===== src/rtl/div_pkg.sv =====
// -----------------------------------------------------------------------------
// div_pkg
// Shared definitions for the iterative divider: FSM state codes, handshake
// level names and the EX-stage ALU op codes that route work to the divider.
// No ports; imported by div and div_step.
// -----------------------------------------------------------------------------
package div_pkg;

  localparam int DIV_WIDTH = 32;

  // Divider FSM state codes
  typedef enum logic [1:0] {
    DivFree   = 2'b00,
    DivByZero = 2'b01,
    DivOn     = 2'b10,
    DivEnd    = 2'b11
  } div_state_e;

  // Handshake levels
  localparam logic DivResultReady    = 1'b1;
  localparam logic DivResultNotReady = 1'b0;
  localparam logic DivStart          = 1'b1;
  localparam logic DivStop           = 1'b0;

  // ALU op codes that select the divider in EX
  localparam logic [7:0] EXE_DIV_OP  = 8'b0001_1010;
  localparam logic [7:0] EXE_DIVU_OP = 8'b0001_1011;

  // True when the ALU op must be sent to the divider
  function automatic logic is_div_op(input logic [7:0] aluop);
    return (aluop == EXE_DIV_OP) || (aluop == EXE_DIVU_OP);
  endfunction

endpackage


===== src/rtl/div_step.sv =====
// -----------------------------------------------------------------------------
// div_step
// One combinational radix-2 restoring-division iteration.
// Ports:
//   rem_i     [WIDTH-1:0]  partial remainder (always < divisor)
//   quo_i     [WIDTH-1:0]  dividend bits still to shift in / quotient so far
//   divisor_i [WIDTH-1:0]  divisor magnitude
//   rem_o     [WIDTH-1:0]  updated partial remainder
//   quo_o     [WIDTH-1:0]  updated quotient, new bit in LSB
// -----------------------------------------------------------------------------
module div_step
  import div_pkg::*;
#(
  parameter int WIDTH = DIV_WIDTH
) (
  input  logic [WIDTH-1:0] rem_i,
  input  logic [WIDTH-1:0] quo_i,
  input  logic [WIDTH-1:0] divisor_i,
  output logic [WIDTH-1:0] rem_o,
  output logic [WIDTH-1:0] quo_o
);

  // Shifted remainder can reach 2*divisor-1, so it needs WIDTH+1 bits;
  // one more bit on the difference gives the borrow.
  logic [WIDTH:0]   shifted_s;
  logic [WIDTH+1:0] diff_s;
  logic             unused_diff_s;

  // Bit WIDTH of a non-negative difference is always zero (result < divisor)
  assign unused_diff_s = diff_s[WIDTH];

  // Shift in the next dividend bit and try to subtract the divisor
  always_comb begin
    shifted_s = {rem_i, quo_i[WIDTH-1]};
    diff_s    = {1'b0, shifted_s} - {2'b00, divisor_i};
    if (!diff_s[WIDTH+1]) begin
      rem_o = diff_s[WIDTH-1:0];
      quo_o = {quo_i[WIDTH-2:0], 1'b1};
    end else begin
      rem_o = shifted_s[WIDTH-1:0];
      quo_o = {quo_i[WIDTH-2:0], 1'b0};
    end
  end

endmodule


===== src/rtl/div.sv =====
// -----------------------------------------------------------------------------
// div
// Iterative WIDTH-cycle radix-2 restoring divider for DIV/DIVU beside EX.
// EX holds start_i high and stalls until ready_o; result_o = {rem, quo}.
// Ports:
//   clk           clock, rising edge
//   rst           synchronous reset, active-low
//   signed_div_i  1 = two's-complement DIV, 0 = DIVU
//   opdata1_i     dividend          opdata2_i  divisor
//   start_i       request, held until the result is consumed
//   annul_i       flush an in-flight division
//   result_o      {remainder, quotient}, registered
//   ready_o       result_o valid, registered
//   div_zero_o    divisor was zero (only when DIV_ZERO_FLAG_EN is defined)
// Build option: DIV_ZERO_FLAG_EN adds the div_zero_o flag.
// -----------------------------------------------------------------------------
module div
  import div_pkg::*;
#(
  parameter int WIDTH = DIV_WIDTH
) (
  input  logic               clk,
  input  logic               rst,
  input  logic               signed_div_i,
  input  logic [WIDTH-1:0]   opdata1_i,
  input  logic [WIDTH-1:0]   opdata2_i,
  input  logic               start_i,
  input  logic               annul_i,
  output logic [2*WIDTH-1:0] result_o,
  output logic               ready_o
`ifdef DIV_ZERO_FLAG_EN
  ,
  output logic               div_zero_o
`endif
);

  localparam int CNT_W = $clog2(WIDTH + 1);

  // Two's-complement negation at operand width
  function automatic logic [WIDTH-1:0] negate(input logic [WIDTH-1:0] v);
    return (~v) + WIDTH'(1);
  endfunction

  div_state_e         state_q, state_d;
  logic [CNT_W-1:0]   cnt_q, cnt_d;
  logic [WIDTH-1:0]   rem_q, rem_d;
  logic [WIDTH-1:0]   quo_q, quo_d;
  logic [WIDTH-1:0]   dsr_q, dsr_d;
  logic               neg_quo_q, neg_quo_d;
  logic               neg_rem_q, neg_rem_d;
  logic [2*WIDTH-1:0] result_q, result_d;
  logic               ready_q, ready_d;
  logic [WIDTH-1:0]   step_rem_s, step_quo_s;
  logic [WIDTH-1:0]   fix_rem_s, fix_quo_s;
`ifdef DIV_ZERO_FLAG_EN
  logic               div_zero_q, div_zero_d;
`endif

  div_step #(
    .WIDTH     (WIDTH)
  ) u_step (
    .rem_i     (rem_q),
    .quo_i     (quo_q),
    .divisor_i (dsr_q),
    .rem_o     (step_rem_s),
    .quo_o     (step_quo_s)
  );

  // Restore signs: quotient negative when operand signs differ,
  // remainder follows the dividend. 0x80000000/-1 wraps naturally.
  assign fix_quo_s = neg_quo_q ? negate(quo_q) : quo_q;
  assign fix_rem_s = neg_rem_q ? negate(rem_q) : rem_q;

  // Next-state and datapath control
  always_comb begin
    state_d   = state_q;
    cnt_d     = cnt_q;
    rem_d     = rem_q;
    quo_d     = quo_q;
    dsr_d     = dsr_q;
    neg_quo_d = neg_quo_q;
    neg_rem_d = neg_rem_q;
    result_d  = result_q;
    ready_d   = ready_q;
`ifdef DIV_ZERO_FLAG_EN
    div_zero_d = div_zero_q;
`endif
    case (state_q)
      DivFree: begin
        result_d = '0;
        ready_d  = DivResultNotReady;
        if ((start_i == DivStart) && !annul_i) begin
          if (opdata2_i == '0) begin
            state_d = DivByZero;
          end else begin
            state_d   = DivOn;
            cnt_d     = '0;
            rem_d     = '0;
            quo_d     = (signed_div_i && opdata1_i[WIDTH-1]) ? negate(opdata1_i) : opdata1_i;
            dsr_d     = (signed_div_i && opdata2_i[WIDTH-1]) ? negate(opdata2_i) : opdata2_i;
            neg_quo_d = signed_div_i && (opdata1_i[WIDTH-1] ^ opdata2_i[WIDTH-1]);
            neg_rem_d = signed_div_i && opdata1_i[WIDTH-1];
          end
        end else begin
          state_d = DivFree;
        end
      end
      DivByZero: begin
        result_d = '0;
        if (annul_i) begin
          state_d = DivFree;
        end else begin
          state_d = DivEnd;
        end
      end
      DivOn: begin
        if (annul_i) begin
          state_d  = DivFree;
          cnt_d    = '0;
          result_d = '0;
          ready_d  = DivResultNotReady;
        end else if (cnt_q == CNT_W'(WIDTH)) begin
          state_d  = DivEnd;
          cnt_d    = '0;
          result_d = {fix_rem_s, fix_quo_s};
          ready_d  = DivResultReady;
        end else begin
          rem_d = step_rem_s;
          quo_d = step_quo_s;
          cnt_d = cnt_q + CNT_W'(1);
        end
      end
      DivEnd: begin
        if (annul_i || (start_i == DivStop)) begin
          state_d  = DivFree;
          result_d = '0;
          ready_d  = DivResultNotReady;
`ifdef DIV_ZERO_FLAG_EN
          div_zero_d = 1'b0;
`endif
        end else begin
          // The divide-by-zero path arrives here not yet ready; raising
          // ready one cycle later is what marks it as a zero-divisor result.
          ready_d = DivResultReady;
`ifdef DIV_ZERO_FLAG_EN
          div_zero_d = div_zero_q | ~ready_q;
`endif
        end
      end
      default: begin
        state_d  = DivFree;
        cnt_d    = '0;
        result_d = '0;
        ready_d  = DivResultNotReady;
`ifdef DIV_ZERO_FLAG_EN
        div_zero_d = 1'b0;
`endif
      end
    endcase
  end

  // State and output registers with synchronous active-low reset
  always_ff @(posedge clk) begin
    if (!rst) begin
      state_q   <= DivFree;
      cnt_q     <= '0;
      rem_q     <= '0;
      quo_q     <= '0;
      dsr_q     <= '0;
      neg_quo_q <= 1'b0;
      neg_rem_q <= 1'b0;
      result_q  <= '0;
      ready_q   <= DivResultNotReady;
`ifdef DIV_ZERO_FLAG_EN
      div_zero_q <= 1'b0;
`endif
    end else begin
      state_q   <= state_d;
      cnt_q     <= cnt_d;
      rem_q     <= rem_d;
      quo_q     <= quo_d;
      dsr_q     <= dsr_d;
      neg_quo_q <= neg_quo_d;
      neg_rem_q <= neg_rem_d;
      result_q  <= result_d;
      ready_q   <= ready_d;
`ifdef DIV_ZERO_FLAG_EN
      div_zero_q <= div_zero_d;
`endif
    end
  end

  assign result_o = result_q;
  assign ready_o  = ready_q;
`ifdef DIV_ZERO_FLAG_EN
  assign div_zero_o = div_zero_q;
`endif

endmodule


===== config.mk =====
export PLATFORM = ihp-sg13g2
export DESIGN_NAME = div
export DESIGN_NICKNAME = d
export VERILOG_FILES = /design/src/rtl/div_pkg.sv /design/src/rtl/div_step.sv /design/src/rtl/div.sv
export SDC_FILE = /design/constraint.sdc
export NUM_CORES = 1
export LEC_CHECK = 0
export BUFFER_PORTS_ARGS = -buffer_cell sg13g2_buf_1
export CORE_ASPECT_RATIO = 0.75
export CORE_MARGIN = 17
export CORE_UTILIZATION = 65
export CTS_CLUSTER_SIZE = 5
export DETAILED_ROUTE_END_ITERATION = 12
export GPL_TIMING_DRIVEN = 0
export PLACE_DENSITY = 0.95
export SYNTH_ARGS = -nofsm -noshare
export SYNTH_HDL_FRONTEND = slang
export SYNTH_HIERARCHICAL = 1
export SYNTH_SLANG_ARGS = --single-unit
export TNS_END_PERCENT = 10

===== constraint.sdc =====
create_clock -name clk -period 3.8 [get_ports clk]
set_input_delay 0.76 -clock clk [delete_from_list [all_inputs] [get_ports clk]]
set_output_delay 0.76 -clock clk [all_outputs]
set_load 0.05 [all_outputs]

===== ihp-sg13g2_excerpts/config.mk =====
# Some lines of ihp-sg13g2/config.mk
# A value set with ?= is a default, which the design's own settings replace.
export DONT_USE_CELLS += \
sg13g2_lgcp_1 \
sg13g2_sighold \
sg13g2_slgcp_1 \
sg13g2_dfrbp_2
export IO_PLACER_V ?= Metal2
export IO_PLACER_H ?= Metal3
export MIN_ROUTING_LAYER    ?= Metal2
export MAX_ROUTING_LAYER    ?= Metal5

===== ihp-sg13g2_excerpts/tech.lef =====
# Some lines of ihp-sg13g2/lef/sg13g2_tech.lef
LAYER Metal2
  TYPE ROUTING ;
  DIRECTION VERTICAL ;
  PITCH 0.48 ;
  WIDTH 0.20 ;
END Metal2
LAYER Metal3
  TYPE ROUTING ;
  DIRECTION HORIZONTAL ;
  PITCH 0.42 ;
  WIDTH 0.20 ;
END Metal3
LAYER Metal4
  TYPE ROUTING ;
  DIRECTION VERTICAL ;
  PITCH 0.48 ;
  WIDTH 0.20 ;
END Metal4
LAYER Metal5
  TYPE ROUTING ;
  DIRECTION HORIZONTAL ;
  PITCH 0.42 ;
  WIDTH 0.20 ;
END Metal5
# Some lines of ihp-sg13g2/lef/sg13g2_stdcell.lef
SITE CoreSite
  CLASS CORE ;
  SIZE 0.48 BY 3.78 ;
END CoreSite

===== ihp-sg13g2_excerpts/setRC.tcl =====
# Some lines of ihp-sg13g2/setRC.tcl
# kohm/um and pF/um, for estimates until the routed wires are extracted.
set_layer_rc -layer Metal2 -resistance 2.53519E-03 -capacitance 1.69121E-04
set_layer_rc -layer Metal3 -resistance 1.54329E-03 -capacitance 1.82832E-04
set_layer_rc -layer Metal4 -resistance 6.31424E-04 -capacitance 1.66454E-04
set_layer_rc -layer Metal5 -resistance 6.84051E-04 -capacitance 8.57431E-05
set_wire_rc -signal -resistance 2.07259E-03 -capacitance 1.73072E-04
set_wire_rc -clock -resistance 2.48603E-03 -capacitance 1.44812E-04

===== ihp-sg13g2_excerpts/cells.lib =====
/* Excerpt of the cell library that the flow read, with its values unchanged. It holds, for a
   selection of cell families, the type with the most total area after synthesis of the first run.
   Some cells of the worst setup path after layout of the first run are included. Some of that
   path's arcs have their delay table, with only the index points near the path's slews and loads.
   Other cells, attributes and tables are omitted. */
/* ihp-sg13g2/lib/sg13g2_stdcell_typ_1p20V_25C.lib */
library (sg13g2_stdcell_typ_1p20V_25C) {
  delay_model : table_lookup;
  capacitive_load_unit (1,pf);
  leakage_power_unit : "1pW";
  time_unit : "1ns";
  voltage_unit : "1V";
  nom_temperature : 25;
  nom_voltage : 1.2;
  operating_conditions (sg13g2_stdcell_typ_1p20V_25C) {
    process : 1;
    temperature : 25;
    voltage : 1.2;
  }
  lu_table_template (TIMING_DELAY_7x7ds1) {
    variable_1 : input_net_transition;
    variable_2 : total_output_net_capacitance;
  }
  cell (sg13g2_a21oi_1) {
    area : 9.072;
    pin (Y) {
      direction : "output";
      function : "!((A1*A2)+B1)";
      timing () {
        related_pin : "A2";
        timing_sense : negative_unate;
        timing_type : combinational;
        cell_rise (TIMING_DELAY_7x7ds1) {
          index_1 ("0.0186, 0.0966");
          index_2 ("0.001, 0.0234");
          values ( \
            "0.0549455, 0.186451", \
            "0.0831245, 0.219637" \
          );
        }
      }
    }
    pin (A1) {
      direction : "input";
      capacitance : 0.00301392;
    }
    pin (A2) {
      direction : "input";
      capacitance : 0.00304949;
    }
    pin (B1) {
      direction : "input";
      capacitance : 0.00287829;
    }
  }
  cell (sg13g2_buf_16) {
    area : 45.36;
    pin (X) {
      direction : "output";
      function : "A";
      timing () {
        related_pin : "A";
        timing_sense : positive_unate;
        timing_type : combinational;
        cell_rise (TIMING_DELAY_7x7ds1) {
          index_1 ("0.0186, 0.0966");
          index_2 ("0.001, 0.3744");
          values ( \
            "0.0559696, 0.129942", \
            "0.09361, 0.168776" \
          );
        }
      }
    }
    pin (A) {
      direction : "input";
      capacitance : 0.0170499;
    }
  }
  cell (sg13g2_dfrbpq_1) {
    area : 48.9888;
    cell_leakage_power : 510.516;
    pin (Q) {
      direction : "output";
      function : "IQ";
      timing () {
        related_pin : "CLK";
        timing_sense : non_unate;
        timing_type : rising_edge;
        cell_rise (TIMING_DELAY_7x7ds1) {
          index_1 ("0.0186, 0.0966");
          index_2 ("0.0234, 0.039");
          values ( \
            "0.221556, 0.264872", \
            "0.259702, 0.303134" \
          );
        }
      }
    }
    pin (CLK) {
      direction : "input";
      capacitance : 0.00276968;
    }
    pin (D) {
      direction : "input";
      capacitance : 0.00141962;
    }
    pin (RESET_B) {
      direction : "input";
      capacitance : 0.00508666;
    }
    ff (IQ,IQN) {
      clear : "RESET_B'";
      clocked_on : "CLK";
      next_state : "D";
    }
  }
  cell (sg13g2_nand2_1) {
    area : 7.2576;
    cell_leakage_power : 81.2456;
    pin (Y) {
      direction : "output";
      function : "!(A*B)";
    }
    pin (A) {
      direction : "input";
      capacitance : 0.00288593;
    }
    pin (B) {
      direction : "input";
      capacitance : 0.00297812;
    }
  }
  cell (sg13g2_nand4_1) {
    area : 10.8864;
    pin (Y) {
      direction : "output";
      function : "!(A*B*C*D)";
      timing () {
        related_pin : "B";
        timing_sense : negative_unate;
        timing_type : combinational;
        cell_rise (TIMING_DELAY_7x7ds1) {
          index_1 ("0.0966, 0.174");
          index_2 ("0.001, 0.0234");
          values ( \
            "0.059887, 0.138172", \
            "0.0758231, 0.173476" \
          );
        }
      }
    }
    pin (A) {
      direction : "input";
      capacitance : 0.00287103;
    }
    pin (B) {
      direction : "input";
      capacitance : 0.00301034;
    }
    pin (C) {
      direction : "input";
      capacitance : 0.00302907;
    }
    pin (D) {
      direction : "input";
      capacitance : 0.00299934;
    }
  }
  cell (sg13g2_nor2_2) {
    area : 10.8864;
    pin (Y) {
      direction : "output";
      function : "!(A+B)";
      timing () {
        related_pin : "B";
        timing_sense : negative_unate;
        timing_type : combinational;
        cell_rise (TIMING_DELAY_7x7ds1) {
          index_1 ("0.0186, 0.0966, 0.174");
          index_2 ("0.001, 0.0234");
          values ( \
            "0.0310609, 0.0993172", \
            "0.0515849, 0.133242", \
            "0.062146, 0.161613" \
          );
        }
      }
    }
    pin (A) {
      direction : "input";
      capacitance : 0.00580332;
    }
    pin (B) {
      direction : "input";
      capacitance : 0.00560432;
    }
  }
  cell (sg13g2_o21ai_1) {
    area : 9.072;
    cell_leakage_power : 126.64;
    pin (Y) {
      direction : "output";
      function : "!((A1+A2)*B1)";
    }
    pin (A1) {
      direction : "input";
      capacitance : 0.00337155;
    }
    pin (A2) {
      direction : "input";
      capacitance : 0.0033406;
    }
    pin (B1) {
      direction : "input";
      capacitance : 0.00320963;
    }
  }
  cell (sg13g2_xnor2_1) {
    area : 14.5152;
    cell_leakage_power : 194.767;
    pin (Y) {
      direction : "output";
      function : "!(A^B)";
    }
    pin (A) {
      direction : "input";
      capacitance : 0.00562179;
    }
    pin (B) {
      direction : "input";
      capacitance : 0.00508831;
    }
  }
}

; Word-level counts from Yosys, hierarchy flattened
; Cells that the tools add are included.
[classes]
magnitude_cmp = 0
n_addsub = 6
bitwise_logic = 7
shifts = 0
n_eq_ne = 10
mul = 0
muxes = 36
div_mod_pow = 0
reduce_logical = 16
[ops]
columns = operator, n
row1 = two-way mux 32 bit, 13
row2 = two-way mux 64 bit, 3
row3 = case mux 64 bit (3 select lines), 1
row4 = "adder 32 x 1 -> 32 bit, second input constant", 4
row5 = inverter 32 bit, 4
row6 = case mux 32 bit (2 select lines), 2
row7 = subtractor 33 x 32 -> 34 bit, 1
row8 = logical NOT 32 bit, 1
row9 = two-way mux 6 bit, 4
row10 = two-way mux 2 bit, 6
row11 = case mux 6 bit (2 select lines), 1
row12 = "!= test 2 bit, second input constant", 5
row13 = case mux 2 bit (4 select lines), 1
row14 = "adder 6 x 1 -> 6 bit, second input constant", 1
row15 = "== test 6 bit, second input constant", 1
row16 = AND reduction 3 bit, 2
row17 = AND reduction 5 bit, 1
row18 = "== test 2 bit, second input constant", 2
row19 = logical AND 1 bit, 4
row20 = two-way mux 1 bit, 4
row21 = AND reduction 2 bit, 2
row22 = "!= test 3 bit, second input constant", 1
row23 = case mux 1 bit (3 select lines), 1
row24 = nonzero test 3 bit, 1
row25 = 8 further kinds, 9
[word_totals]
ram_bits = 0
elab_cells = 84
rom_bits = 0
memories = 0
input_bits = 69
regBits = 171
latch_bits = 0
out_inout_bits = 65

; Logic depth before layout (Yosys ltp)
; Gate-level depths: netlist of the first run.
[depth]
word_depth = 6
ltp_mapped = 18

; Hierarchy
; Netlist of the first run, hierarchy kept.
[modules_own_cells]
columns = mod, area_per_inst_um2, cells_per_inst, seq_area_each_um2, n_inst
row1 = div, 19152.6, 1230, 8377.1, 1
row2 = div_step, 4062.3, 408, 0.0, 1

; Worst setup path after synthesis of the first run
; No wires, ideal clock.
[synth_timing]
path_kind = register -> register
from = register rem_q[13]
to = register rem_q[19]
period_less_slack_ns = 2.206
t_arrival_ns = 2.078
path_slack_ns = 1.594
stages_incl_launch_ff = 19
setup_time_ns = 0.128
required_ns = 3.672
path_buffers = 5
cell_sequence = dfrbpq_1 buf_8 xnor2_1 nand4_1 or3_1 buf_4 nor2_2 nand4_1 and3_1 buf_4 a221oi_1 nand4_1 nand4_1 buf_8 buf_16 nand3_1 xnor2_1 nand3_1 a21oi_2
[synth_between]
elab_chain_len = 5
[synth_lines]
columns = item, line_no
row1 = start: declaration, div.sv:46  ; logic [WIDTH-1:0] rem_q, rem_d;
row2 = start signal: assignment, div.sv:180  ; rem_q <= rem_d;
row3 = subtractor 33 x 32 -> 34 bit, div_step.sv:35  ; diff_s = {1'b0, shifted_s} - {2'b00, divisor_i};
row4 = two-way mux 32 bit, div_step.sv:36  ; if (!diff_s[WIDTH+1]) begin
row5 = named net step_rem_s[19], div.sv:53  ; logic [WIDTH-1:0] step_rem_s, step_quo_s;
row6 = two-way mux 32 bit, div.sv:122  ; end else if (cnt_q == CNT_W'(WIDTH)) begin
row7 = two-way mux 32 bit, div.sv:117  ; if (annul_i) begin
row8 = case mux 32 bit (2 select lines), div.sv:88  ; case (state_q)
; The timed path passes the listed nets, and every way through them passes these cells. The select of a mux whose other input is x is not followed.
; A chain may end at the register's enable or synchronous reset.

; Worst setup path after layout of the first run
[layout_timing]
from = register rem_q[12]
to = register rem_q[6]
; Same word-level chain as after synthesis.

; The excerpt's cells in the synthesized netlist of the first run
[synth_cells_by_type]
columns = cell, n, area_um2
row1 = dfrbpq_1, 171, 8377.1
row2 = o21ai_1, 206, 1868.8
row3 = xnor2_1, 101, 1466.0
row4 = nand2_1, 174, 1262.8
row5 = a21oi_1, 111, 1007.0
row6 = nand4_1, 37, 402.8
row7 = buf_16, 6, 272.2
row8 = nor2_2, 1, 10.9
row9 = types not in the excerpt (31), 831, 8547.3
row10 = all cells, 1638, 23214.9

; Slew, load and delay along the final worst setup path of the first run
; Loads are pin plus wire capacitance. Wire resistance can move a delay away from a plain table lookup.
[layout_launch]
path_kind = register -> register
launch_clk_at_ns = 0.3809
[layout_path_arcs]
columns = cell, arc, edge_in_out, wire_delay_in_ns, input_transition_ns, load_pF, cell_delay_ns
row1 = dfrbpq_1, CLK to Q, rise to rise, 0.0000, 0.0252, 0.0335, 0.2528
row2 = buf_1, A to X, rise to rise, 0.0001, 0.1412, 0.0550, 0.2490
row3 = nand2b_1, A_N to Y, rise to rise, 0.0017, 0.2284, 0.0274, 0.1954
row4 = nand4_1, B to Y, rise to fall, 0.0003, 0.1302, 0.0105, 0.1855
row5 = or3_1, A to X, fall to fall, 0.0001, 0.1535, 0.0047, 0.1863
row6 = buf_4, A to X, fall to fall, 0.0000, 0.0392, 0.0239, 0.0881
row7 = nor2_2, B to Y, fall to rise, 0.0004, 0.0325, 0.0049, 0.0470
row8 = nand4_1, D to Y, rise to fall, 0.0000, 0.0548, 0.0087, 0.1562
row9 = and3_1, B to X, fall to fall, 0.0002, 0.1442, 0.0046, 0.1271
row10 = buf_4, A to X, fall to fall, 0.0000, 0.0290, 0.0228, 0.0825
row11 = a221oi_1, B2 to Y, fall to rise, 0.0002, 0.0314, 0.0223, 0.3016
row12 = nand4_1, C to Y, rise to fall, 0.0005, 0.3322, 0.0084, 0.2195
row13 = nand4_1, B to Y, fall to rise, 0.0002, 0.1498, 0.0112, 0.1125
row14 = buf_8, A to X, rise to rise, 0.0002, 0.0851, 0.0466, 0.1060
row15 = buf_16, A to X, rise to rise, 0.0005, 0.0377, 0.0209, 0.0691
row16 = buf_1, A to X, rise to rise, 0.0002, 0.0200, 0.0497, 0.1891
row17 = nand3_1, A to Y, rise to fall, 0.0008, 0.2071, 0.0088, 0.1514
row18 = xnor2_1, B to Y, fall to rise, 0.0001, 0.1204, 0.0115, 0.1492
row19 = nand3_1, A to Y, rise to fall, 0.0002, 0.1383, 0.0066, 0.1177
row20 = a21oi_1, A2 to Y, fall to rise, 0.0001, 0.0933, 0.0036, 0.0976
[layout_path_end]
t_arrival_ns = 3.4700
required_ns = 4.0524
path_slack_ns = 0.5824

==> results of run 1 <==
worst max-delay path, cell delays in order, from the launching register on:
cell and delay [ps]:
sg13g2_dfrbpq_1 250, sg13g2_buf_1 250, sg13g2_nand2b_1 200, sg13g2_nand4_1 190, sg13g2_or3_1 190, sg13g2_buf_4 90
sg13g2_nor2_2 50, sg13g2_nand4_1 160, sg13g2_and3_1 130, sg13g2_buf_4 80, sg13g2_a221oi_1 300, sg13g2_nand4_1 220
sg13g2_nand4_1 110, sg13g2_buf_8 110, sg13g2_buf_16 70, sg13g2_buf_1 190, sg13g2_nand3_1 150, sg13g2_xnor2_1 150
sg13g2_nand3_1 120, sg13g2_a21oi_1 100
sequential cells by signal, indices dropped and copies added (netlist names):
register and count:
ready_o 1, quo_q 32, result_o 64, neg_quo_q 1, dsr_q 32, rem_q 32, state_q 2, neg_rem_q 1
cnt_q 6
per-stage QoR:
stage	instance area, um2	hold WS, ps	instances	total power [mW]	utilization [%]
after floorplan	24450	289.5	1808	2.935	-
after global placement	25340	269.9	1931	3.056	73.25
after detailed placement	25970	275.3	2018	3.106	75.07
after CTS	27540	282.3	2078	4.984	79.59
after global routing	27540	291.2	2078	5.139	79.59
final	27540	282.1	2078	5.023	79.59
routing by layer:
metal   routed length [um]  vias up  share of wire, %
Metal5                1155        -               1.9
Metal4                5708       65               9.3
Metal3               27350      984                45
Metal2               26850     6200                44
Metal1                   -     6438                 -
logic make-up after synthesis:
logic type                after synthesis
and+or+nand+nor                       689
buffers and inverters                 217
AOI/OAI and AO/OA                     389
muxes                                   4
xor gates and xnor gates              167
other                                   1
DFF                                   171
worst max-delay path by stage:
stage | endpoint | slack [ps] | depth (start not counted)
after floorplan | rem_q[19] | 1590 | 18
after global placement | rem_q[12] | 1190 | 17
after detailed placement | rem_q[6] | 700 | 19
after CTS | rem_q[6] | 690 | 19
after global routing | rem_q[6] | 450 | 19
final | rem_q[6] | 580 | 19
power by group:
part           internal, mW  switching, mW
Clock                  1.26          0.641
Sequential             2.50         0.0519
Combinational         0.222          0.350
area by class of cell:
class / instances / area, um2
tie cells: 171 / 1241
inverters: 54 / 293.9
clock inverters: 11 / 59.88
repair buffers: 210 / 1524
fillers: 1343 / 7060
multi-input cells: 1249 / 12680
plain buffers: 163 / 1854
flip-flops and latches: 171 / 8377
clock buffers: 49 / 1504
Yosys cell counts (39+ instances only):
master / number / share of area (%)
sg13g2_nand2_1: 174 / 5.4
sg13g2_o21ai_1: 206 / 8.1
sg13g2_inv_1: 54 / 1.3
sg13g2_dfrbpq_1: 171 / 36
sg13g2_a21oi_1: 111 / 4.3
sg13g2_nor3_1: 44 / 1.7
sg13g2_nor2b_1: 40 / 1.6
sg13g2_nor2_1: 89 / 2.8
sg13g2_buf_1: 107 / 3.3
sg13g2_nand2b_1: 39 / 1.5
sg13g2_nand3_1: 91 / 3.6
sg13g2_xor2_1: 66 / 4.1
sg13g2_xnor2_1: 101 / 6.3
==> Flow_metrics.wiki, run 1 <==
{| class="wikitable"
! Metric !! Value
|-
| Tap cell count || 0
|-
| # DRC || 0
|-
| Critical R2R Launch || rem_q[12]
|-
| Height of the chip || 197.7 um
|-
| Critical Path Fanout Max || 8
|-
| Routed via count || 13,687
|-
| Overall routing resource usage || 15.88%
|-
| Max-cap check violation count || 0
|-
| Result of the run || finished with violations
|-
| Data arrival at the endpoint of the critical path || 3470 ps
|-
| Worst min-delay path class || reg2reg
|-
| Post-Syn Area per Cell || 14.17 um2
|-
| Final setup violation count || 0
|-
| Clk sinks || 171
|-
| RSZ-0062 raised after global routing || no
|-
| Htree depth || 5
|-
| Main combinational cell family by area after synthesis || simple AND/OR/NAND/NOR gates
|-
| Worst-case vdd ir drop || 5.852 mV
|-
| Worst setup EP type || register
|-
| Worst setup skew after layout || 18.52 ps
|-
| Largest net degree at the start of global routing || 17
|-
| Master cell of the clock root buffer || sg13g2_buf_8
|-
| Gpl congestion || 0.5377
|-
| Maximum buffer depth of the clock tree || 3
|-
| Endpoint of the worst register-to-register path || rem_q[6]
|-
| Post-synthesis sequential area ratio || 36.08%
|-
| Vias per Instance || 6.587
|-
| Most congested layer reported by global routing || Metal2
|-
| Width of the die || 252.2 um
|-
| Metal3 demand-to-capacity share in global routing || 25.58%
|-
| Worst-Skew Late Latency || 380 ps
|-
| Rows || 42
|-
| Global-route wire length before repair || 92,500 um
|-
| Grt ovf || 0
|-
| Number of antenna diodes || 0
|-
| Most frequent cells in the layout || sg13g2_buf_1, sg13g2_o21ai_1, sg13g2_nand2_1
|-
| Number of storage elements in the synthesis netlist || 171
|-
| Global-route track usage on Metal2 || 37.17%
|-
| Area share of and/or/nand/nor cells after synthesis || 27.23%
|-
| Die area || 0.04986 mm2
|-
| Violated checks || fanout limit
|-
| Number of distinct library cells after synthesis || 39
|-
| Detail-routed net length per standard cell || 29.38 um
|-
| Xor and xnor fraction of the mapped netlist area || 10.44%
|-
| Synth Flop Type || sg13g2_dfrbpq_1
|-
| Buffer count from post-CTS setup fixing || 0
|-
| Count of warnings emitted by yosys || 4
|-
| Area of the core || 0.03460 mm2
|-
| Via count of the first global-routing pass || 13,165
|-
| Number of buffers created by CTS || 49
|-
| Starting Density || 67.10%
|-
| Pleak || 640.0 nW
|-
| Final count of hold timing violations || 0
|-
| Most common library cell in the layout ignoring fill and taps || sg13g2_buf_1
|-
| Initial DRT Pass Iterations || 7
|-
| Worst setup slack for register-to-register paths || 580 ps
|-
| Count of mapped cells out of synthesis || 1,638
|-
| Critical path startpoint category || register
|-
| Total number of nets in the final design || 2,138
|-
| Launch point of the worst hold path || result_o[49]
|-
| Number of stages on the worst hold path || 2
|-
| Final setup margin || 582.4 ps
|-
| Metal4 demand-to-capacity share in global routing || 1.552%
|-
| Portion of the clock cycle consumed by the worst path in the final layout || 84.67%
|-
| Synthesized cell area || 0.02322 mm2
|-
| Classification of the worst setup path || reg2reg
|-
| Multiplexer fraction of the synthesized cell area || 0.3126%
|-
| Layout overhead on the synthesized area || 18.62%
|-
| Required time of the critical path || 4050 ps
|-
| Antenna violations before repair || 0
|-
| Max_slew headroom || 79.26%
|-
| Detailed router's first-iteration violation count || 1,401
|-
| Complex-gate fraction of the synthesized area || 16.65%
|-
| Transition time of the tightest slew-check pin || 520.0 ps
|-
| Sum of routed wire length over all layers || 61,060 um
|-
| Clock input transition at the sequential cells of the worst setup and hold paths || 30 ps
|-
| Slew Viols, Final || 0
|-
| Aggregate negative setup slack || 0 ps
|-
| CTS tree || built
|-
| I/O pin cnt || 134
|-
| Post-Place Setup Slack || 700.3 ps
|-
| Crit path launch || rem_q[12]
|-
| Count of buffers from port buffering || 123
|-
| Final min period || 3218 ps
|-
| Resize count post-CTS || 0
|-
| Worst Hold End || result_o[49]
|-
| Power per unit of standard cell area || 182.4 mW/mm2
|-
| Post-detail-place hpwl || 47,720 um
|-
| Maximum operating frequency || 310.8 MHz
|-
| Hold buffers post-CTS || 0
|-
| Share of cells above drive strength 1 || 8.422%
|-
| FF-to-FF path depth || 19
|-
| Pins over their fanout limit || 1
|-
| Number of antenna-violating nets in the routed design || 0
|}
Note: power is estimated with default switching activity, not from simulation.
==> inputs of run 2 (changes only) <==
--- a/config.mk
+++ b/config.mk
@@ -8,11 +8,11 @@
 export BUFFER_PORTS_ARGS = -buffer_cell sg13g2_buf_1
 export CORE_ASPECT_RATIO = 0.75
 export CORE_MARGIN = 17
-export CORE_UTILIZATION = 65
+export CORE_UTILIZATION = 61
 export CTS_CLUSTER_SIZE = 5
 export DETAILED_ROUTE_END_ITERATION = 12
 export GPL_TIMING_DRIVEN = 0
-export PLACE_DENSITY = 0.95
+export PLACE_DENSITY = 0.9
 export SYNTH_ARGS = -nofsm -noshare
 export SYNTH_HDL_FRONTEND = slang
 export SYNTH_HIERARCHICAL = 1
==> constraint.sdc (replaced) <==
create_clock -name clk -period 3.3 [get_ports clk]
set_input_delay 0.66 -clock clk [delete_from_list [all_inputs] [get_ports clk]]
set_output_delay 0.66 -clock clk [all_outputs]
set_load 0.05 [all_outputs]
==> run 2 against run 1 <==
  * The flow still finishes with violations (fanout limit)
  * First-iteration DRC count decreased by 15%
  * Cell area hardly changed
  * Combinational power grew 14%
  * Routed wire length shrank 2.7%
  * Flip-flop and latch count did not move
  * Largest power group unchanged
==> Flow_metrics.wiki, run 2 (synthesis results as in run 1) <==
{| class="wikitable"
! Metric !! Value
|-
| Worst hold margin || 281.1 ps (-1.024 ps)
|-
| Pleak || 787.0 nW (+23%)
|-
| Violated checks || fanout limit
|-
| Portion of the clock cycle consumed by the worst path in the final layout || 93.71% (+9.0 points)
|-
| Height of the chip || 202.9 um (+2.7%)
|-
| Gpl congestion || 0.5393 (+0.30%)
|-
| Antenna violations before repair || 0 (unchanged)
|-
| # DRC || 0 (unchanged)
|-
| Grt ovf || 0 (unchanged)
|-
| Width of the die || 259.3 um (+2.8%)
|-
| Clock input transition at the sequential cells of the worst setup and hold paths || 30 ps (about the same)
|-
| Final Non-Filler Cells || 2,079 (+0.048%)
|-
| Largest net degree at the start of global routing || 17 (unchanged)
|-
| Number of buffers created by CTS || 49 (unchanged)
|-
| Post-detail-place hpwl || 47,600 um (-0.26%)
|-
| Data arrival at the endpoint of the critical path || 3340 ps (-130 ps)
|-
| Layout overhead on the synthesized area || 18.66% (about the same)
|-
| Aggregate negative setup slack || 0 ps (unchanged)
|-
| Rows || 44 (+4.8%)
|-
| Maximum buffer depth of the clock tree || 3 (unchanged)
|-
| Share of cells above drive strength 1 || 8.514% (+0.092 points)
|-
| CTS tree || built
|-
| Clk sinks || 171 (unchanged)
|-
| Detailed router's first-iteration violation count || 1,188 (-15%)
|-
| Critical path startpoint category || register
|-
| Post-route core utilization || 73.73% (-5.9 points)
|-
| I/O pin cnt || 134 (unchanged)
|-
| Hold buffers post-CTS || 0 (unchanged)
|-
| Classification of the worst setup path || reg2reg
|-
| Most common library cell in the layout ignoring fill and taps || sg13g2_buf_1
|-
| Sum of routed wire length over all layers || 59,390 um (-2.7%)
|-
| Pins over their fanout limit || 1 (unchanged)
|-
| Count of buffers from port buffering || 123 (unchanged)
|-
| Vias per Instance || 6.417 (-2.6%)
|-
| Detail-routed net length per standard cell || 28.57 um (-2.8%)
|-
| Via count of the first global-routing pass || 12,710 (-3.5%)
|-
| Worst setup skew after layout || 13.84 ps (-4.682 ps)
|-
| Transition time of the tightest slew-check pin || 496.5 ps (-23.55 ps)
|-
| Worst min-delay path class || reg2reg
|-
| Worst setup EP type || register
|-
| RSZ-0062 raised after global routing || no
|-
| Total number of nets in the final design || 2,139 (+0.047%)
|-
| Tap cell count || 0 (unchanged)
|-
| Max-cap check violation count || 0 (unchanged)
|-
| Power per unit of standard cell area || 209.2 mW/mm2 (+15%)
|-
| Max_slew headroom || 80.20% (+0.94 points)
|-
| Area of the core || 0.03736 mm2 (+8.0%)
|-
| Critical Path Fanout Max || 8 (unchanged)
|-
| Final min period || 3092 ps (-125.2 ps)
|-
| Required time of the critical path || 3550 ps (-500 ps)
|-
| Number of antenna diodes || 0 (unchanged)
|-
| Number of antenna-violating nets in the routed design || 0 (unchanged)
|-
| Max reg flops || 64 (unchanged)
|-
| Htree depth || 5 (unchanged)
|-
| Starting Density || 62.14% (-5.0 points)
|-
| Overall routing resource usage || 14.46% (-1.4 points)
|-
| Worst-case vdd ir drop || 6.121 mV (+4.6%)
|-
| Worst-Skew Late Latency || 380 ps (about the same)
|-
| Final count of hold timing violations || 0 (unchanged)
|-
| Routed via count || 13,340 (-2.5%)
|-
| Most frequent cells in the layout || sg13g2_buf_1, sg13g2_o21ai_1, sg13g2_nand2_1
|-
| Maximum operating frequency || 323.4 MHz (+4.0%)
|-
| Initial DRT Pass Iterations || 5 (-2)
|-
| Result of the run || finished with violations
|-
| Final setup violation count || 0 (unchanged)
|-
| Master cell of the clock root buffer || sg13g2_buf_8
|-
| Die area || 0.05262 mm2 (+5.5%)
|-
| Total instance count after detailed placement || 2,018 (unchanged)
|-
| Global-route wire length before repair || 89,540 um (-3.2%)
|-
| Slew Viols, Final || 0 (unchanged)
|}
-- run 2: changes by cell type in the layout (fill, tap and decap cells not counted), sizes merged --
cell	previous run	this run
buf	422	423
-- run 2: repair_timing --
action,in CTS,in global routing
setup buffers,0,1
gates resized for setup,0,1
endpoints found under the setup margin,0,15
-- run 2: metrics by stage --
step / worst slack [ps] / total power [mW] / instance area, um2
4_1_cts: 149.0 / 5.725 / 27540
6_report: 207.6 / 5.763 / 27550
3_3_place_gp: 627.6 / 3.526 / 25340
2_1_floorplan: 1094 / 3.379 / 24450
5_1_grt: 46.14 / 5.900 / 27550
3_5_place_dp: 214.7 / 3.581 / 25970
-- run 2: path summary, 6_finish.rpt --
| check | startpoint | to | slack (ps) | cells after the start |
|---|---|---|---|---|
| setup / recovery | rem_q[11] | rem_q[6] | 210 | 20 |
| hold / removal | result_o[28] | result_o[28] | 280 | 2 |
| setup reg to reg | rem_q[11] | rem_q[6] | 210 | 20 |
| hold reg to reg | result_o[28] | result_o[28] | 280 | 2 |
-- run 2: final cells by class --
| class | instances | area [um2] |
|---|---|---|
| Inverter | 54 | 293.9 |
| Sequential cell | 171 | 8377 |
| Multi-Input combinational cell | 1249 | 12680 |
| Clock inverter | 11 | 59.88 |
| Timing Repair Buffer | 211 | 1535 |
| Buffer | 163 | 1854 |
| Clock buffer | 49 | 1504 |
| Fill cell | 1683 | 9814 |
| Tie cell | 171 | 1241 |
-- run 2: power breakdown --
group	internal, mW	switching (mW)	total, mW
clock network	1.45	0.723	2.17
logic	0.257	0.399	0.656
registers	2.88	0.0587	2.94
-- run 2: routing by layer --
layer / GRT usage (%) / up-vias / routed length (um)
Metal1: - / 6441 / -
Metal2: 33.58 / 6053 / 26550
Metal3: 24.50 / 809 / 27920
Metal4: 0.6024 / 37 / 4408
Metal5: 0.1744 / - / 520
-- run 2: worst max-delay path, cell delays in order (launching register included) --
cell	delay, ps
sg13g2_dfrbpq_1	200
sg13g2_buf_1	250
sg13g2_nand2b_1	170
sg13g2_nand4_1	190
sg13g2_or3_1	190
sg13g2_buf_4	90
sg13g2_nor2_2	50
sg13g2_nand4_1	210
sg13g2_and3_1	150
sg13g2_buf_4	80
sg13g2_a221oi_1	130
sg13g2_buf_2	130
sg13g2_nand4_1	140
sg13g2_nand4_1	110
sg13g2_buf_8	110
sg13g2_buf_16	70
sg13g2_buf_1	190
sg13g2_nand3_1	130
sg13g2_xnor2_1	170
sg13g2_nand3_1	120
sg13g2_a21oi_1	90
==> inputs of run 3 (changes only) <==
--- a/config.mk
+++ b/config.mk
@@ -5,12 +5,12 @@
 export SDC_FILE = /design/constraint.sdc
 export NUM_CORES = 1
 export LEC_CHECK = 0
-export BUFFER_PORTS_ARGS = -buffer_cell sg13g2_buf_1
 export CORE_ASPECT_RATIO = 0.75
 export CORE_MARGIN = 17
-export CORE_UTILIZATION = 61
+export CORE_UTILIZATION = 65
 export CTS_CLUSTER_SIZE = 5
 export DETAILED_ROUTE_END_ITERATION = 12
+export DONT_BUFFER_PORTS = 1
 export GPL_TIMING_DRIVEN = 0
 export PLACE_DENSITY = 0.9
 export SYNTH_ARGS = -nofsm -noshare
==> run 3 against run 2 <==
  * The run still ends with fanout limit unresolved
  * Clock power about the same
  * Utilization increased by 3.3 points
  * Non-clock buffer count fell by 123
  * Sequential share of layout area is 1.0 points higher
  * Worst setup slack improved by 72 ps
  * Maximum frequency grew 2.4%
  * Combinational power is 6.9% lower
  * Critical path depth unchanged
  * Flip-flop and latch count is the same
  * Power fell by 0.36%
  * Via count down 4.6%
  * Critical path type unchanged
  * Largest power group unchanged
==> Flow_metrics.wiki, run 3 (synthesis results as in run 1) <==
{| class="wikitable"
! Metric !! Value
|-
| Antenna violations before repair || 0 (unchanged)
|-
| Share of cells above drive strength 1 || 8.998% (+0.48 points)
|-
| Pins over their fanout limit || 1 (unchanged)
|-
| Htree depth || 5 (unchanged)
|-
| Initial DRT Pass Iterations || 5 (unchanged)
|-
| Tap cell count || 0 (unchanged)
|-
| I/O pin cnt || 134 (unchanged)
|-
| Most frequent cells in the layout || sg13g2_o21ai_1, sg13g2_buf_1, sg13g2_nand2_1
|-
| Via count of the first global-routing pass || 12,370 (-2.7%)
|-
| Layout overhead on the synthesized area || 14.81%
|-
| Placed Area || 0.02508 mm2 (-3.4%)
|-
| Hold buffers post-CTS || 0 (unchanged)
|-
| Detailed router's first-iteration violation count || 1,098 (-7.6%)
|-
| Max_slew headroom || 78.52% (-1.7 points)
|-
| Worst min-delay path class || reg2reg
|-
| Pleak || 669.4 nW (-15%)
|-
| Largest net degree at the start of global routing || 17 (unchanged)
|-
| Sum of routed wire length over all layers || 57,870 um (-2.6%)
|-
| Critical path startpoint category || register
|-
| Width of the die || 252.2 um (-2.7%)
|-
| Power per unit of standard cell area || 215.4 mW/mm2 (+3.0%)
|-
| Slew Viols, Final || 0 (unchanged)
|-
| Data arrival at the endpoint of the critical path || 3270 ps (-70 ps)
|-
| RSZ-0062 raised after global routing || no
|-
| Rows || 42 (-4.5%)
|-
| Maximum operating frequency || 331.1 MHz (+2.4%)
|-
| Max-cap check violation count || 0 (unchanged)
|-
| Worst-Skew Late Latency || 380 ps (about the same)
|-
| Routed via count || 12,720 (-4.6%)
|-
| Number of antenna diodes || 0 (unchanged)
|-
| Number of antenna-violating nets in the routed design || 0 (unchanged)
|-
| Max reg flops || 64 (unchanged)
|-
| Worst setup EP type || register
|-
| Fin area || 0.02665 mm2 (-3.2%)
|-
| Post-detail-place hpwl || 45,750 um (-3.9%)
|-
| Most common library cell in the layout ignoring fill and taps || sg13g2_o21ai_1
|-
| Overall routing resource usage || 15.08% (+0.62 points)
|-
| Gpl congestion || 0.5234 (-2.9%)
|-
| # DRC || 0 (unchanged)
|-
| Critical Path Fanout Max || 8 (unchanged)
|-
| Master cell of the clock root buffer || sg13g2_buf_8
|-
| Die area || 0.04986 mm2 (-5.2%)
|-
| Final setup violation count || 0 (unchanged)
|-
| Count of buffers from port buffering || 0 (-100%)
|-
| Final count of hold timing violations || 0 (unchanged)
|-
| Worst-case vdd ir drop || 15.40 mV (+150%)
|-
| Area of the core || 0.03460 mm2 (-7.4%)
|-
| Number of buffers created by CTS || 49 (unchanged)
|-
| Maximum buffer depth of the clock tree || 3 (unchanged)
|-
| Final min period || 3021 ps (-71.70 ps)
|-
| Clk sinks || 171 (unchanged)
|-
| Total number of nets in the final design || 2,016 (-5.8%)
|-
| Transition time of the tightest slew-check pin || 538.5 ps (+42.06 ps)
|-
| Result of the run || finished with violations
|-
| Buffer count from post-CTS setup fixing || 0 (unchanged)
|-
| Resize count post-CTS || 0 (unchanged)
|-
| Portion of the clock cycle consumed by the worst path in the final layout || 91.54% (-2.2 points)
|-
| Global-route wire length before repair || 87,730 um (-2.0%)
|-
| Grt ovf || 0 (unchanged)
|-
| Required time of the critical path || 3550 ps (about the same)
|-
| Vias per Instance || 6.503 (+1.3%)
|-
| CTS tree || built
|-
| Clock input transition at the sequential cells of the worst setup and hold paths || 30 ps (about the same)
|-
| Starting Density || 67.10% (+5.0 points)
|-
| Height of the chip || 197.7 um (-2.6%)
|-
| Worst setup skew after layout || 16.82 ps (+2.979 ps)
|-
| Aggregate negative setup slack || 0 ps (unchanged)
|-
| Detail-routed net length per standard cell || 29.58 um (+3.6%)
|-
| Classification of the worst setup path || reg2reg
|-
| Violated checks || fanout limit
|}
## run 3: final timing paths
kind	start	end	slack (ps)	depth (start not counted)
hold / removal	rem_q[18]	rem_q[18]	300	2
setup / recovery	rem_q[12]	rem_q[6]	280	20
setup reg to reg	rem_q[12]	rem_q[6]	280	20
hold reg to reg	rem_q[18]	rem_q[18]	300	2
## run 3: power breakdown
part	internal, mW	switching, mW
clock network	1.45	0.747
logic	0.246	0.364
registers	2.88	0.0596
## run 3: through the flow
stage | power [mW] | std cells | util, % | worst slack (ps) | hold slack (ps)
after floorplan | 3.379 | 1808 | - | 1094 | 289.5
after global placement | 3.492 | 1808 | 70.67 | 606.2 | 306.6
after detailed placement | 3.539 | 1895 | 72.49 | 232.5 | 294.7
after CTS | 5.704 | 1955 | 77.01 | 184.7 | 302.6
after global routing | 5.876 | 1956 | 77.04 | 7.196 | 311.8
final | 5.742 | 1956 | 77.04 | 279.3 | 297.9
## run 3: routing by layer
metal / routed length [um] / global-route usage [%] / vias up
Metal3: 27770 / 25.56 / 701
Metal1: - / - / 6193
Metal4: 4159 / 1.128 / 27
Metal2: 25270 / 34.07 / 5799
Metal5: 673 / 0.5671 / -
## run 3: worst max-delay path, cell delays in order (launching register included)
cell and delay, ps:
sg13g2_dfrbpq_1 240, sg13g2_buf_1 220, sg13g2_nand2b_1 190, sg13g2_nand4_1 180, sg13g2_or3_1 180, sg13g2_buf_4 90, sg13g2_nor2_2 50, sg13g2_nand4_1 180
sg13g2_and3_1 140, sg13g2_buf_4 80, sg13g2_a221oi_1 130, sg13g2_buf_2 140, sg13g2_nand4_1 140, sg13g2_nand4_1 110, sg13g2_buf_8 110, sg13g2_buf_16 70
sg13g2_buf_1 170, sg13g2_nand3_1 190, sg13g2_xnor2_1 110, sg13g2_nand3_1 90, sg13g2_a21oi_1 80
## run 3: layout make-up
type / count / area, um2
multi-input combinational: 1249 / 12680
sequential: 171 / 8377
fill: 1476 / 7943
buffer: 163 / 1854
clock buffer: 49 / 1504
tie: 171 / 1241
timing repair buffer: 88 / 640.5
inverter: 54 / 293.9
clock inverter: 11 / 59.88
